$ cat config.mk
export PLATFORM = asap7
export DESIGN_NAME = gp_register_file_mp
export DESIGN_NICKNAME = d
export VERILOG_FILES = /design/src/rtl/gp_register_file_mp.sv
export SDC_FILE = /design/constraint.sdc
export NUM_CORES = 1
export LEC_CHECK = 0
export ABC_AREA = 1
export ABC_CLOCK_PERIOD_IN_PS = 390
export BUFFER_PORTS_ARGS = -buffer_cell BUFx2_ASAP7_75t_R
export CAP_MARGIN = 0
export CORE_MARGIN = 0.5
export CORE_UTILIZATION = 64
export CORNER = BC
export DETAILED_ROUTE_END_ITERATION = 10
export PLACE_DENSITY = 0.83
export SLEW_MARGIN = 20
export SYNTH_ARGS = -nofsm -noshare
export SYNTH_HDL_FRONTEND = slang
export SYNTH_SLANG_ARGS = --single-unit
$ cat constraint.sdc
# times in ps, capacitances in fF
create_clock -name clk -period 390 [get_ports clk]
set_clock_uncertainty 15 [all_clocks]
set_input_delay 117 -clock clk [delete_from_list [all_inputs] [get_ports clk]]
set_output_delay 117 -clock clk [all_outputs]
set_load 1 [all_outputs]
$ cat src/rtl/gp_register_file_mp.sv
// General-purpose register file: DATA_W x DEPTH, NUM_RD registered read ports, one write port.
// Hardwired zero register, sequential clear engine; optional write-to-read bypass via REGFILE_BYPASS_EN.
module gp_register_file_mp #(
   parameter  int DATA_W   = 32,
   parameter  int DEPTH    = 32,
   parameter  int NUM_RD   = 2,
   parameter  int ZERO_REG = 1,
   localparam int IDX_W    = $clog2(DEPTH)
) (
   input  logic                     clk,
   input  logic                     rst_n,
   input  logic                     clear_req,
   output logic                     ready,
   input  logic [NUM_RD*IDX_W-1:0]  rd_idx,
   output logic [NUM_RD*DATA_W-1:0] rd_data,
   input  logic                     wr_en,
   input  logic [IDX_W-1:0]         wr_idx,
   input  logic [DATA_W-1:0]        wr_data
);

   typedef enum logic {ST_CLEAR, ST_READY} state_t;

   localparam logic [IDX_W:0]   DEPTH_L = (IDX_W+1)'(DEPTH);
   localparam logic [IDX_W-1:0] LAST_L  = IDX_W'(DEPTH - 1);

   state_t                     state, state_nxt;
   logic [IDX_W-1:0]           clr_cnt, clr_cnt_nxt;
   logic [NUM_RD*DATA_W-1:0]   rd_q, rd_nxt;
   logic [DATA_W-1:0]          mem [DEPTH];
   logic [IDX_W-1:0]           ridx;
   logic                       wr_ok;

   // Index usable for storage: in range and not the hardwired zero register.
   function automatic logic idx_ok(input logic [IDX_W-1:0] idx);
      return ({1'b0, idx} < DEPTH_L) && !((ZERO_REG != 0) && (idx == '0));
   endfunction

   always_comb begin
      state_nxt   = state;
      clr_cnt_nxt = clr_cnt;
      rd_nxt      = '0;
      wr_ok       = 1'b0;
      ready       = 1'b0;
      ridx        = '0;
      case (state)
         ST_CLEAR: begin
            clr_cnt_nxt = clr_cnt + 1'b1;
            if (clear_req)
               clr_cnt_nxt = '0;
            else if (clr_cnt == LAST_L)
               state_nxt = ST_READY;
         end
         ST_READY: begin
            ready = 1'b1;
            wr_ok = wr_en && idx_ok(wr_idx);
            if (clear_req) begin
               state_nxt   = ST_CLEAR;
               clr_cnt_nxt = '0;
            end
            for (int unsigned p = 0; p < NUM_RD; p++) begin
               ridx = rd_idx[p*IDX_W +: IDX_W];
               if (idx_ok(ridx))
                  rd_nxt[p*DATA_W +: DATA_W] = mem[ridx];
`ifdef REGFILE_BYPASS_EN
               if (wr_ok && (wr_idx == ridx))
                  rd_nxt[p*DATA_W +: DATA_W] = wr_data;
`endif
            end
         end
         default: state_nxt = ST_CLEAR;
      endcase
   end

   always_ff @(posedge clk or negedge rst_n) begin
      if (!rst_n) begin
         state   <= ST_CLEAR;
         clr_cnt <= '0;
         rd_q    <= '0;
      end else begin
         state   <= state_nxt;
         clr_cnt <= clr_cnt_nxt;
         rd_q    <= rd_nxt;
      end
   end

   // Storage is not reset; the clear engine zeroes it one entry per cycle.
   always_ff @(posedge clk) begin
      if (state == ST_CLEAR)
         mem[clr_cnt] <= '0;
      else if (wr_ok)
         mem[wr_idx] <= wr_data;
   end

   assign rd_data = rd_q;

endmodule

# Yosys cells after proc, flatten, opt, wreduce, memory -nomap -nowiden
# Memory sizes are Yosys's and may differ from the RTL's.
# Cells that the tools add are included.
word_totals:
  ramBits: 1024
  regBits: 70
  out_inout_bits: 65
  mem_count: 1
  inputBits: 51
memory_table:
  columns: ["memory", "words", "word_bits", "rd", "rd_ports_with_merged_regs", "write_ports", "line", "source"]
  rows:
  - ["mem", 32, 32, 2, 0, 1, "29", "logic [DATA_W-1:0] mem [DEPTH];"]
classes:
  addsub: 1
  n_bitwise: 1
  n_eq_ne: 2
  mux: 19
  reduce_logical: 6
op_table:
  columns: ["op", "n"]
  rows:
  - ["32-bit 2-to-1 mux", 3]
  - ["64-bit 2-to-1 mux", 1]
  - ["32-bit OR reduction", 1]
  - ["5-bit logical NOT", 3]
  - ["5-bit 2-to-1 mux", 3]
  - ["1-bit 2-to-1 mux", 10]
  - ["5-bit one-hot mux with 2 select lines", 1]
  - ["5-bit by 1-bit adder with 5-bit output (second input constant)", 1]
  - ["5-bit == test (second input constant)", 1]
  - ["2-bit != test (second input constant)", 1]
  - ["1-bit one-hot mux with 2 select lines", 1]
  - ["1-bit logical AND", 1]
  - ["1-bit logical NOT", 1]
  - ["1-bit inverter", 1]

# Longest topological paths before layout
# Gate-level depths: netlist of the first run.
depth:
  depth_word: 9
  mapped_depth: 14
  mapped_depth_nobuf: 10

# Worst setup path before layout of the first run
# Ideal clock, no wire load.
synth_timing:
  path_kind: "input to register"
  startpoint: "input port wr_idx[4]"
  endpoint: "memory mem[1][21]"
  t_arrival_ps: 309.1
  setup_ps: 15.3
  path_buffers: 2
  required_time_ps: 359.7
  slack_ps: 50.7
  cell_stages: 11
  cell_sequence: "NOR2x1 > INVx1 > OAI21x1 > NAND2x1 > NAND2x2 > NOR2x1 > NAND2x2 > BUFx6f > BUFx3 > OAI21x1 > NAND2x1"
synth_via:
  elab_chain_cells: 9
  word_cells_on_any_way: 11
synth_rtl:
  columns: ["element", "line", "source"]
  rows:
  - ["start: declaration", "17", "input logic [IDX_W-1:0] wr_idx,"]
  - ["5-bit logical NOT", "35", "return ({1'b0, idx} < DEPTH_L) && !((ZERO_REG != 0) && (idx == '0));"]
  - ["1-bit logical NOT", "35", null]
  - ["1-bit logical AND", "55", "wr_ok = wr_en && idx_ok(wr_idx);"]
  - ["1-bit 2-to-1 mux", "45", "case (state)"]
  - ["1-bit 2-to-1 mux", "90", "else if (wr_ok)"]
  - ["1-bit 2-to-1 mux", "88", "if (state == ST_CLEAR)"]
  - ["1-bit 2-to-1 mux (implied by the code)", "91", "mem[wr_idx] <= wr_data;"]
  - ["32-bit OR reduction (no line)", null, null]
  - ["32-bit 2-to-1 mux (no line), or another cell as far along", null, null]
  - ["end: declaration", "29", null]
# Parallel ways exist; a longest one is shown, timed or not.

# Worst setup path in the final report of the first run
layout_timing:
  startpoint: "register state"
  endpoint: "memory mem[5][18]"
layout_via:
  elab_chain_cells: 6
  word_cells_on_any_way: 9
layout_rtl:
  columns: ["element", "line", "source"]
  rows:
  - ["start: declaration", "26", "state_t state, state_nxt;"]
  - ["start signal: assignment", "80", "state <= state_nxt;"]
  - ["1-bit 2-to-1 mux", "45", null]
  - ["1-bit 2-to-1 mux", "90", null]
  - ["1-bit 2-to-1 mux", "88", null]
  - ["1-bit 2-to-1 mux (implied by the code)", "91", null]
  - ["32-bit OR reduction (no line)", null, null]
  - ["32-bit 2-to-1 mux (no line), or another cell as far along", null, null]
# Parallel ways exist; a longest one is shown, timed or not.

==> metrics.md, run 1 <==
| Metric | Value |
|---|---|
| Status | `finished clean` |
| Die area | `1880 um2` |
| Initial Utilization | `0.644` |
| Worst-skew pair later-pin latency | `~90 ps` |
| Setup crit end | `mem[5][18]` |
| M3 wire length | `16100 um` |
| Post-Syn Area per Cell | `around 0.12 um2` |
| Worst-margin pin slew | `204 ps` |
| Most common flop cell mapped by yosys | `DFFHQNx1` |
| Storage cell area | `around 330 um2` |
| Setup crit start kind | `register` |
| CTS buffer count | `between 50 and 60` |
| Routed Antenna Nets | `0` |
| Share of layout cells above drive strength 1 | `0.177` |
| Max-Cap Viols | `0` |
| First-pass GRT wire length | `about 47000 um` |
| CTS sink cnt | `roughly 1100` |
| Drt pass-1 iters | `7` |
| Largest net degree at the start of global routing | `between 100 and 150` |
| Average via count per standard cell | `about 9.0` |
| Final Setup Violations | `0` |
| Psw | `around 2.9 mW` |
| Lkg Pwr | `783 nW` |
| Top-Level Pins | `between 100 and 150` |
| Clk buf depth | `3` |
| Seq cells post-synth | `1094` |
| Largest area contributor in the synthesized netlist | `DFFHQNx1` |
| Setup_tns | `0 ps` |
| Worst EP arrival | `about 420 ps` |
| Row count | `~160` |
| Placed cells | `slightly below 10000` |
| Cts hold-fix bufs | `0` |
| CTS clk-pin slew, worst paths | `18 ps` |
| Cells after synthesis | `between 9000 and 10000` |
| Multi-input logic area | `around 700 um2` |
| P_int | `6.60 mW` |
| Ys async rst share | `0.0640` |
| Cts repair resizes | `0` |
| GP Congestion | `~0.63` |
| Synth top area share | `0.261` |
| I/O Buffers | `between 100 and 150` |
| Antenna cells | `0` |
| Setup Crit Path Kind | `register to register` |
| Global route overflow | `0` |
| Synth area leaders | `DFFHQNx1 26%, OAI21x1 15%, NAND3x1 14%` |
| CP Launch Point | `state` |
| Die Wd | `43.3 um` |
| Logic pwr share | `0.201` |
| Cell area after layout | `between 1000 and 1500 um2` |
| Setup crit end kind | `register` |
| Die height | `roughly 43 um` |
| CTS tree | `built` |
| Min Tclk post-route | `between 300 and 400 ps` |
| Final WL | `between 30000 and 40000 um` |
| Initial drt markers | `about 1800` |
| Non-filler cells, final | `approximately 9900` |
| Total GRT Usage | `0.205` |
| Core box area | `1780 um2` |
| Fin nets | `between 9000 and 10000` |
| Synth unique cells | `32` |
| Worst r2r path cells | `12` |
| Max_slew headroom | `0.363` |
| Final Core Density | `0.682` |
| Post-route DRC | `0` |
| Fin crit share | `0.911` |
| Area grow syn2layout | `5.90%` |
| Layout filler cell count | `8230` |
| Power per cell area | `approximately 7800 nW/um2` |
| DR WL/cell | `between 3 and 4 um` |
| HPWL Detailed | `approximately 22000 um` |
| Worst Path Max Fanout | `31` |
| R2r setup slk | `35 ps` |
| Crit Reg-Reg Endpoint | `mem[5][18]` |
| Peak supply drop | `around 0.0064 V` |
| Root buf cell | `BUFx8` |
| Reg2reg start | `state` |
| YS warnings | `1` |
| Final Hold Viols | `0` |
| Mapped Area | `roughly 1100 um2` |
| Register area share after synthesis | `0.284` |
| Unrepaired setup endpoints after global routing | `no` |
| H-tree levels | `2` |
| Vias in the first global route | `about 80000` |
| CP required | `roughly 460 ps` |
| Switching portion of total power | `0.302` |
| Wl on M2 | `8850 um` |
| Max-slew violation count | `0` |
| Hold WC Path Type | `primary input to asynchronous set/reset pin` |
| Clk pwr share | `0.364` |
| DR vias | `~89000` |
| Placed Area | `1190 um2` |
| F_max | `2820 MHz` |
| Seq pwr share | `0.436` |
| Post CTS Setup Buffer Count | `0` |
| M4 routed WL | `approximately 6500 um` |
## cell families after synthesis
logic type / after synthesis / synth area share
compound gates: 3583 / 0.335
simple gates: 2718 / 0.272
buf+inv: 2058 / 0.109
flops: 1094 / 0.284
other cells: 1 / 0.0000382
## layout by cell type, fill, tap and decap left out, types with 70 or more instances in the layout
| cell | count |
|---|---|
| OA21x2 | 537 |
| TIEHIx1 | 70 |
| BUFx6f | 371 |
| INVx1 | 1076 |
| DFFHQNx1 | 1024 |
| AND3x1 | 75 |
| NOR2x1 | 313 |
| AOI21x1 | 437 |
| AO21x1 | 1066 |
| BUFx2 | 122 |
| OAI21x1 | 1430 |
| NAND3x1 | 992 |
| DFFASRHQNx1 | 70 |
| AND2x2 | 128 |
| NAND2x1 | 1171 |
| BUFx3 | 365 |
## synthesized netlist by cell type, types with 8 or more instances
| cell | count |
|---|---|
| NAND2x1 | 1178 |
| AND2x2 | 128 |
| DFFHQNx1 | 1024 |
| AOI221x1 | 22 |
| AO21x1 | 1066 |
| BUFx3 | 229 |
| DFFASRHQNx1 | 70 |
| BUFx2 | 680 |
| AOI211x1 | 21 |
| NOR3x1 | 13 |
| OAI22x1 | 68 |
| AOI21x1 | 437 |
| BUFx6f | 18 |
| BUFx4f | 28 |
| OA21x2 | 537 |
| NAND3x1 | 992 |
| NOR2x1 | 318 |
| AND3x1 | 75 |
| INVx1 | 1083 |
| BUFx4 | 8 |
| NAND2x2 | 8 |
| OAI21x1 | 1430 |
## how the worst min path moves through the flow
stage | cells past startpoint | slack, ps | to | start
after floorplan | 1 | 21 | mem[0][21] | mem[0][21]
after global placement | 1 | 22 | mem[0][21] | mem[0][21]
after detailed placement | 1 | 24 | mem[0][30] | mem[0][30]
after CTS | 1 | 8 | rd_data[26] | rst_n
after global routing | 1 | 9 | rd_data[26] | rst_n
final | 1 | 16 | rd_data[26] | rst_n
## metrics by stage
stage / power, mW / hold WS, ps / setup WS, ps
after CTS: 9.39 / 7.52 / 70.4
final: 9.46 / 15.8 / 34.9
after floorplan: 5.72 / 21.0 / 50.7
after global routing: 9.56 / 8.74 / 32.9
after global placement: 6.11 / 22.3 / -4.96
after detailed placement: 6.12 / 23.7 / 1.15
## power by group through the flow
stage | clock, mW | combinational (mW) | sequential [mW]
6_report | 3.44 | 1.90 | 4.12
5_1_grt | 3.52 | 1.93 | 4.12
4_1_cts | 3.40 | 1.86 | 4.13
3_5_place_dp | 0 | 1.85 | 4.26
3_3_place_gp | 0 | 1.84 | 4.26
2_1_floorplan | 0 | 1.46 | 4.26
## state kept, by name (all words and copies together) (netlist names)
name / cells
mem: 1024
rd_data: 64
clr_cnt: 5
state: 1
## per-layer routing
layer / GRT usage / vias to the layer above / share of wire
M7: 0.000710 / - / 0.00043
M5: 0.0373 / 48 / 0.030
M6: 0.000366 / 10 / 0.0011
M3: 0.431 / 9402 / 0.50
M4: 0.0682 / 895 / 0.20
M1: - / 31132 / -
M2: 0.457 / 47879 / 0.27
## cell type report
| cell class | instances | share of cell area |
|---|---|---|
| clock buffer | 101 | 0.0208 |
| clock inverter | 9 | 0.000997 |
| inverter | 1090 | 0.0399 |
| multi-input combinational | 6301 | 0.575 |
| sequential | 1094 | 0.268 |
| tap | 391 | 0.00939 |
| tie | 70 | 0.00252 |
| timing repair buffer | 866 | 0.0836 |
## critical path, stage by stage, from the launching register on
cell and delay [ps]:
DFFASRHQNx1 52, INVx4 15, NAND2x2 12, AOI21x1 36, BUFx6f 22, NAND2x1 9
NAND2x2 15, BUFx6f 20, NOR3x2 18, BUFx24 28, BUFx6f 35, NAND3x1 11
NAND2x1 8
(Power assumes the default switching activity.)
==> inputs of run 2 (changes only) <==
--- a/config.mk
+++ b/config.mk
@@ -6,7 +6,6 @@
 export NUM_CORES = 1
 export LEC_CHECK = 0
 export ABC_AREA = 1
-export ABC_CLOCK_PERIOD_IN_PS = 390
 export BUFFER_PORTS_ARGS = -buffer_cell BUFx2_ASAP7_75t_R
 export CAP_MARGIN = 0
 export CORE_MARGIN = 0.5
==> constraint.sdc (replaced) <==
# times in ps, capacitances in fF
create_clock -name clk -period 461 [get_ports clk]
set_clock_uncertainty 15 [all_clocks]
set_input_delay 138.3 -clock clk [delete_from_list [all_inputs] [get_ports clk]]
set_output_delay 138.3 -clock clk [all_outputs]
set_load 1 [all_outputs]
==> run 2 against run 1 <==
Final cell count shrank 1.8%. Setup slack gained 19 ps. Global-route usage shrank 0.31 points. Hold slack improved by 7.0 ps. Combinational power fell by 19%. Register-to-register slack better by 19 ps. Clock power shrank 18%. Total power decreased by 17%. Clock-buffer cell count fell by 20. Via count decreased by 1.0%. Critical path type unchanged. Largest cell class unchanged. Largest power group unchanged.
==> metrics.md, run 2 (synthesized netlist as in run 1, its figures left out) <==
| Metric | Value |
|---|---|
| Average via count per standard cell | `around 9` |
| Final Hold Viols | `0` |
| First-pass GRT wire length | `around 47000 um` |
| Power consumption | `~7.9 mW` |
| Final Setup Violations | `0` |
| Post CTS Setup Buffer Count | `0` |
| Root buf cell | `BUFx8` |
| Hold Slack | `22.9 ps` |
| Antenna cells | `0` |
| F_max | `2450 MHz` |
| Commonest non-fill, non-tap cell in the layout | `OAI21x1` |
| Worst EP arrival | `about 470 ps` |
| Row count | `roughly 160` |
| Max_slew headroom | `0.301` |
| Die area | `1880 um2` |
| CTS tree | `built` |
| Non-filler cells, final | `~10000` |
| Die Wd | `between 40 and 50 um` |
| Hold WC Path Type | `register to register` |
| DR WL/cell | `3.29 um` |
| Placed cells | `~9600` |
| Top-Level Pins | `about 120` |
| GP Congestion | `~0.62` |
| Most flop-heavy register | `mem` |
| CTS buffer count | `57` |
| Total GRT Usage | `0.201` |
| Vias in the first global route | `approximately 80000` |
| HPWL Detailed | `approximately 21000 um` |
| Cts hold-fix bufs | `0` |
| Layout filler cell count | `roughly 8300` |
| Max-slew violation count | `0` |
| Setup Crit Path Kind | `register to register` |
| Setup crit start kind | `register` |
| Largest net degree at the start of global routing | `76` |
| Power per cell area | `about 6600 nW/um2` |
| Worst-skew pair later-pin latency | `92 ps` |
| Fin nets | `a little over 9000` |
| Routed Antenna Nets | `0` |
| Die height | `around 43 um` |
| Post-route DRC | `0` |
| Global route overflow | `0` |
| CP required | `between 500 and 600 ps` |
| Worst-margin pin slew | `224 ps` |
| CP Launch Point | `state` |
| Min Tclk post-route | `between 400 and 500 ps` |
| Share of layout cells above drive strength 1 | `0.161` |
| Initial Utilization | `0.644` |
| Max FFs per register | `roughly 1000` |
| I/O Buffers | `115` |
| Worst Path Max Fanout | `45` |
| Final WL | `32000 um` |
| Drt pass-1 iters | `7` |
| DR vias | `a little under 90000` |
| Reg2reg start | `state` |
| Fin crit share | `0.884` |
| Peak supply drop | `0.00493 V` |
| Max-Cap Viols | `0` |
| HP Start | `mem[0][21]` |
| Unrepaired setup endpoints after global routing | `no` |
| Cts repair resizes | `0` |
| Area grow syn2layout | `3.87%` |
| Initial drt markers | `1830` |
| Setup_tns | `0 ps` |
| Most frequent cells in the layout | `1430 x OAI21x1, 1171 x NAND2x1, 1076 x INVx1` |
| Status | `finished clean` |
| Core box area | `approximately 1800 um2` |
| Lkg Pwr | `755 nW` |
| H-tree levels | `2` |
| Clk buf depth | `3` |
| CTS clk-pin slew, worst paths | `about 14 ps` |
| CTS sink cnt | `roughly 1100` |
| Setup crit end kind | `register` |
run 2: changes by cell type in the layout (fill, tap and decap cells not counted), moves of 2 or more:
cell	delta
BUFx4f	-9
INVx5	+6
INVx3	+7
BUFx8	+4
BUFx3	-70
BUFx24	-2
BUFx6f	-111
CKINVDCx6p67	-2
BUFx2	-10
INVx4	+5
run 2: cell type report:
class / count / area, um2 / area share
tap: 391 / 11.4 / 0.00958
multi-input combinational: 6301 / 698 / 0.586
sequential: 1094 / 325 / 0.273
clock buffer: 81 / 22.7 / 0.0190
inverter: 1090 / 48.4 / 0.0407
tie: 70 / 3.06 / 0.00257
clock inverter: 27 / 2.54 / 0.00213
timing repair buffer: 686 / 79.4 / 0.0667
run 2: path summary, 6_finish.rpt:
check / cells after the start / endpoint / slack (ps)
setup / recovery: 10 / mem[5][18] / 54
hold / removal: 1 / mem[0][21] / 23
setup reg to reg: 10 / mem[5][18] / 54
hold reg to reg: 1 / mem[0][21] / 23
max in group asynchronous: 2 / rd_data[5] / 284
min in group asynchronous: 1 / rd_data[62] / 59
run 2: power by group:
group	internal [mW]	switching [mW]
Sequential	3.48	0.00663
Combinational	0.512	1.03
Clock	1.44	1.39
run 2: per-stage QoR:
step | instance area [um2] | util | worst slack, ps
after floorplan | 1150 | - | 100
after global placement | 1160 | 0.655 | -7.82
after global routing | 1190 | 0.669 | 53.8
final | 1190 | 0.669 | 53.6
after CTS | 1190 | 0.669 | 93.4
after detailed placement | 1160 | 0.655 | -9.02
run 2: worst max-delay path, stage by stage, from the launching register on:
cell         delay, ps
DFFASRHQNx1         67
INVx4               20
NAND2x2             13
AOI21x1             42
NAND2x1             19
NAND2x2             29
NOR2x1              27
NAND2x2             24
BUFx24              27
OAI21x1             18
NAND2x1             16
run 2: routing by layer:
layer / vias to the layer above / routed length, um / global-route usage / part of all wire
M5: 25 / 994 / 0.0393 / 0.031
M6: 5 / 38 / 0.00130 / 0.0012
M1: 30767 / - / - / -
M2: 47418 / 8670 / 0.449 / 0.27
M3: 9394 / 15800 / 0.423 / 0.49
M4: 850 / 6460 / 0.0680 / 0.20
M7: - / 13 / 0.000710 / 0.00041
==> inputs of run 3 (changes only) <==
--- a/config.mk
+++ b/config.mk
@@ -8,11 +8,13 @@
 export ABC_AREA = 1
 export BUFFER_PORTS_ARGS = -buffer_cell BUFx2_ASAP7_75t_R
 export CAP_MARGIN = 0
+export CELL_PAD_IN_SITES_DETAIL_PLACEMENT = 2
+export CELL_PAD_IN_SITES_GLOBAL_PLACEMENT = 2
 export CORE_MARGIN = 0.5
-export CORE_UTILIZATION = 64
+export CORE_UTILIZATION = 46
 export CORNER = BC
 export DETAILED_ROUTE_END_ITERATION = 10
-export PLACE_DENSITY = 0.83
+export PLACE_DENSITY_LB_ADDON = 0.1
 export SLEW_MARGIN = 20
 export SYNTH_ARGS = -nofsm -noshare
 export SYNTH_HDL_FRONTEND = slang
==> run 3 against run 2 <==
Core utilization shrank 18 points. Non-clock buffer count increased by 106. Design area up 1.7%. Critical path depth stayed put. Hold slack gained 0.25 ps. Clock power grew 36%. Register-to-register slack got worse by 12 ps. Wire length rose by 25%. Largest power group is now clock. Sequential power barely moved. Global-route usage down 2.1 points. Sequential share of layout area down 0.46 points.
==> metrics.md, run 3 (synthesized netlist as in run 1, its figures left out) <==
| Metric | Value |
|---|---|
| Status | `finished clean` |
| Power per cell area | `approximately 7400 nW/um2` |
| Worst-skew pair later-pin latency | `80 ps` |
| HP Start | `mem[0][21]` |
| CP bufs+invs | `3` |
| Global route overflow | `0` |
| Power consumption | `8.95 mW` |
| Most frequent cells in the layout | `1430 x OAI21x1, 1171 x NAND2x1, 1075 x INVx1` |
| Post CTS Setup Buffer Count | `0` |
| Post-route DRC | `0` |
| Min Tclk post-route | `approximately 420 ps` |
| DR vias | `91476` |
| Core box area | `~2500 um2` |
| CTS tree | `built` |
| CTS buffer count | `between 60 and 70` |
| Clk buf depth | `3` |
| Fin crit share | `0.910` |
| Layout filler cell count | `around 16000` |
| Critical path's top delay family | `buffers and inverters` |
| Die height | `about 50 um` |
| Die area | `~2600 um2` |
| Setup crit start kind | `register` |
| Largest stage delay on the critical path | `roughly 74 ps` |
| H-tree levels | `3` |
| Die Wd | `between 50 and 60 um` |
| Average via count per standard cell | `about 9` |
| Share of layout cells above drive strength 1 | `0.171` |
| Vias in the first global route | `between 80000 and 90000` |
| First-pass GRT wire length | `about 56000 um` |
| Cts repair resizes | `0` |
| R2r setup slk | `slightly above 40 ps` |
| Top-Level Pins | `around 120` |
| Setup crit end kind | `register` |
| Unrepaired setup endpoints after global routing | `no` |
| Setup crit end | `mem[1][5]` |
| Setup Crit Path Kind | `register to register` |
| Setup_tns | `0 ps` |
| Max FFs per register | `roughly 1000` |
| DR WL/cell | `4.04 um` |
| Crit-path cells | `INVx4 -> NAND2x2 -> AOI21x1 -> NOR2x1 -> OAI21x1 -> NOR2x2 -> INVx11 -> BUFx6f -> OAI21x1 -> NAND2x1` |
| GP Congestion | `between 0.5 and 0.6` |
| Max_slew headroom | `0.279` |
| Max-slew violation count | `0` |
| Peak supply drop | `0.00516 V` |
| Hold WC Path Type | `register to register` |
| Stages on the worst setup path | `10` |
| Storage cell area | `~330 um2` |
| I/O Buffers | `around 120` |
| Max-Cap Viols | `0` |
| Total GRT Usage | `0.181` |
| Row count | `approximately 180` |
| CP max-delay cell | `DFFASRHQNx1` |
| Cts hold-fix bufs | `0` |
| Final WL | `approximately 40000 um` |
| F_max | `2380 MHz` |
| Crit Reg-Reg Endpoint | `mem[1][5]` |
| CTS clk-pin slew, worst paths | `14 ps` |
| HPWL Detailed | `between 20000 and 30000 um` |
| Final Setup Violations | `0` |
| Largest net degree at the start of global routing | `60` |
| Final Core Density | `0.489` |
| Most frequent cell on the critical path | `OAI21x1` |
| Initial drt markers | `about 1200` |
| CP Launch Point | `state` |
| Area grow syn2layout | `5.65%` |
| Most flop-heavy register | `mem` |
| Routed Antenna Nets | `0` |
| CP required | `510 ps` |
| Worst EP arrival | `around 470 ps` |
| Multi-input logic area | `698 um2` |
| Antenna cells | `0` |
| Worst r2r path cells | `10` |
| Initial Utilization | `0.463` |
| Root buf cell | `BUFx16f` |
| Drt pass-1 iters | `7` |
| Commonest non-fill, non-tap cell in the layout | `OAI21x1` |
| Final Hold Viols | `0` |
| Fin nets | `about 9500` |
| Worst-margin pin slew | `between 200 and 250 ps` |
| Reg2reg start | `state` |
| Lkg Pwr | `a little under 800 nW` |
| Worst Path Max Fanout | `35` |
| CTS sink cnt | `about 1100` |
## run 3: layer usage
metal	GRT usage	wire length (um)	share of wire	vias to the layer above
M1	-	-	-	31000
M2	0.421	14900	0.37	54720
M3	0.394	20600	0.51	5318
M4	0.0316	3890	0.097	432
M5	0.0251	758	0.019	4
M6	0	0	0	2
M7	0	0	0	-
## run 3: area by class of cell
type	count	area share
clock buffers	100	0.0300
clock inverters	18	0.00151
inverters	1090	0.0400
multi-input cells	6301	0.576
flip-flops and latches	1094	0.269
well taps	461	0.0111
tie cells	70	0.00253
repair buffers	792	0.0701
## run 3: where the power goes
part           switching [mW]  internal, mW  leakage, nW  total, mW
logic                    1.08         0.520          558       1.60
clock network            1.48          2.37         38.5       3.85
registers             0.00677          3.48          176       3.49
## run 3: worst min-delay path by stage
stage,end,depth (start not counted)
final,mem[0][21],1
after floorplan,mem[0][21],1
after detailed placement,mem[0][21],1
after global routing,mem[0][21],1
after CTS,mem[0][21],1
after global placement,mem[0][21],1
## run 3: per-stage QoR
stage	worst slack, ps	std cells	cell area (um2)	hold slack, ps
detailed placement	14.3	9808	1170	22.9
global route	30.9	9926	1210	24.5
finish	41.4	9926	1210	23.1
CTS	65.5	9926	1210	23.2
global placement	17.5	9808	1170	22.1
floorplan	100	9523	1150	21.0
## run 3: worst reg2reg max path, delay by kind of cell (launching register included)
| family | cells | stage delay (ps) |
|---|---|---|
| buf+inv | 3 | 143 |
| simple gates | 4 | 90 |
| compound gates | 3 | 84 |
| flops | 1 | 74 |
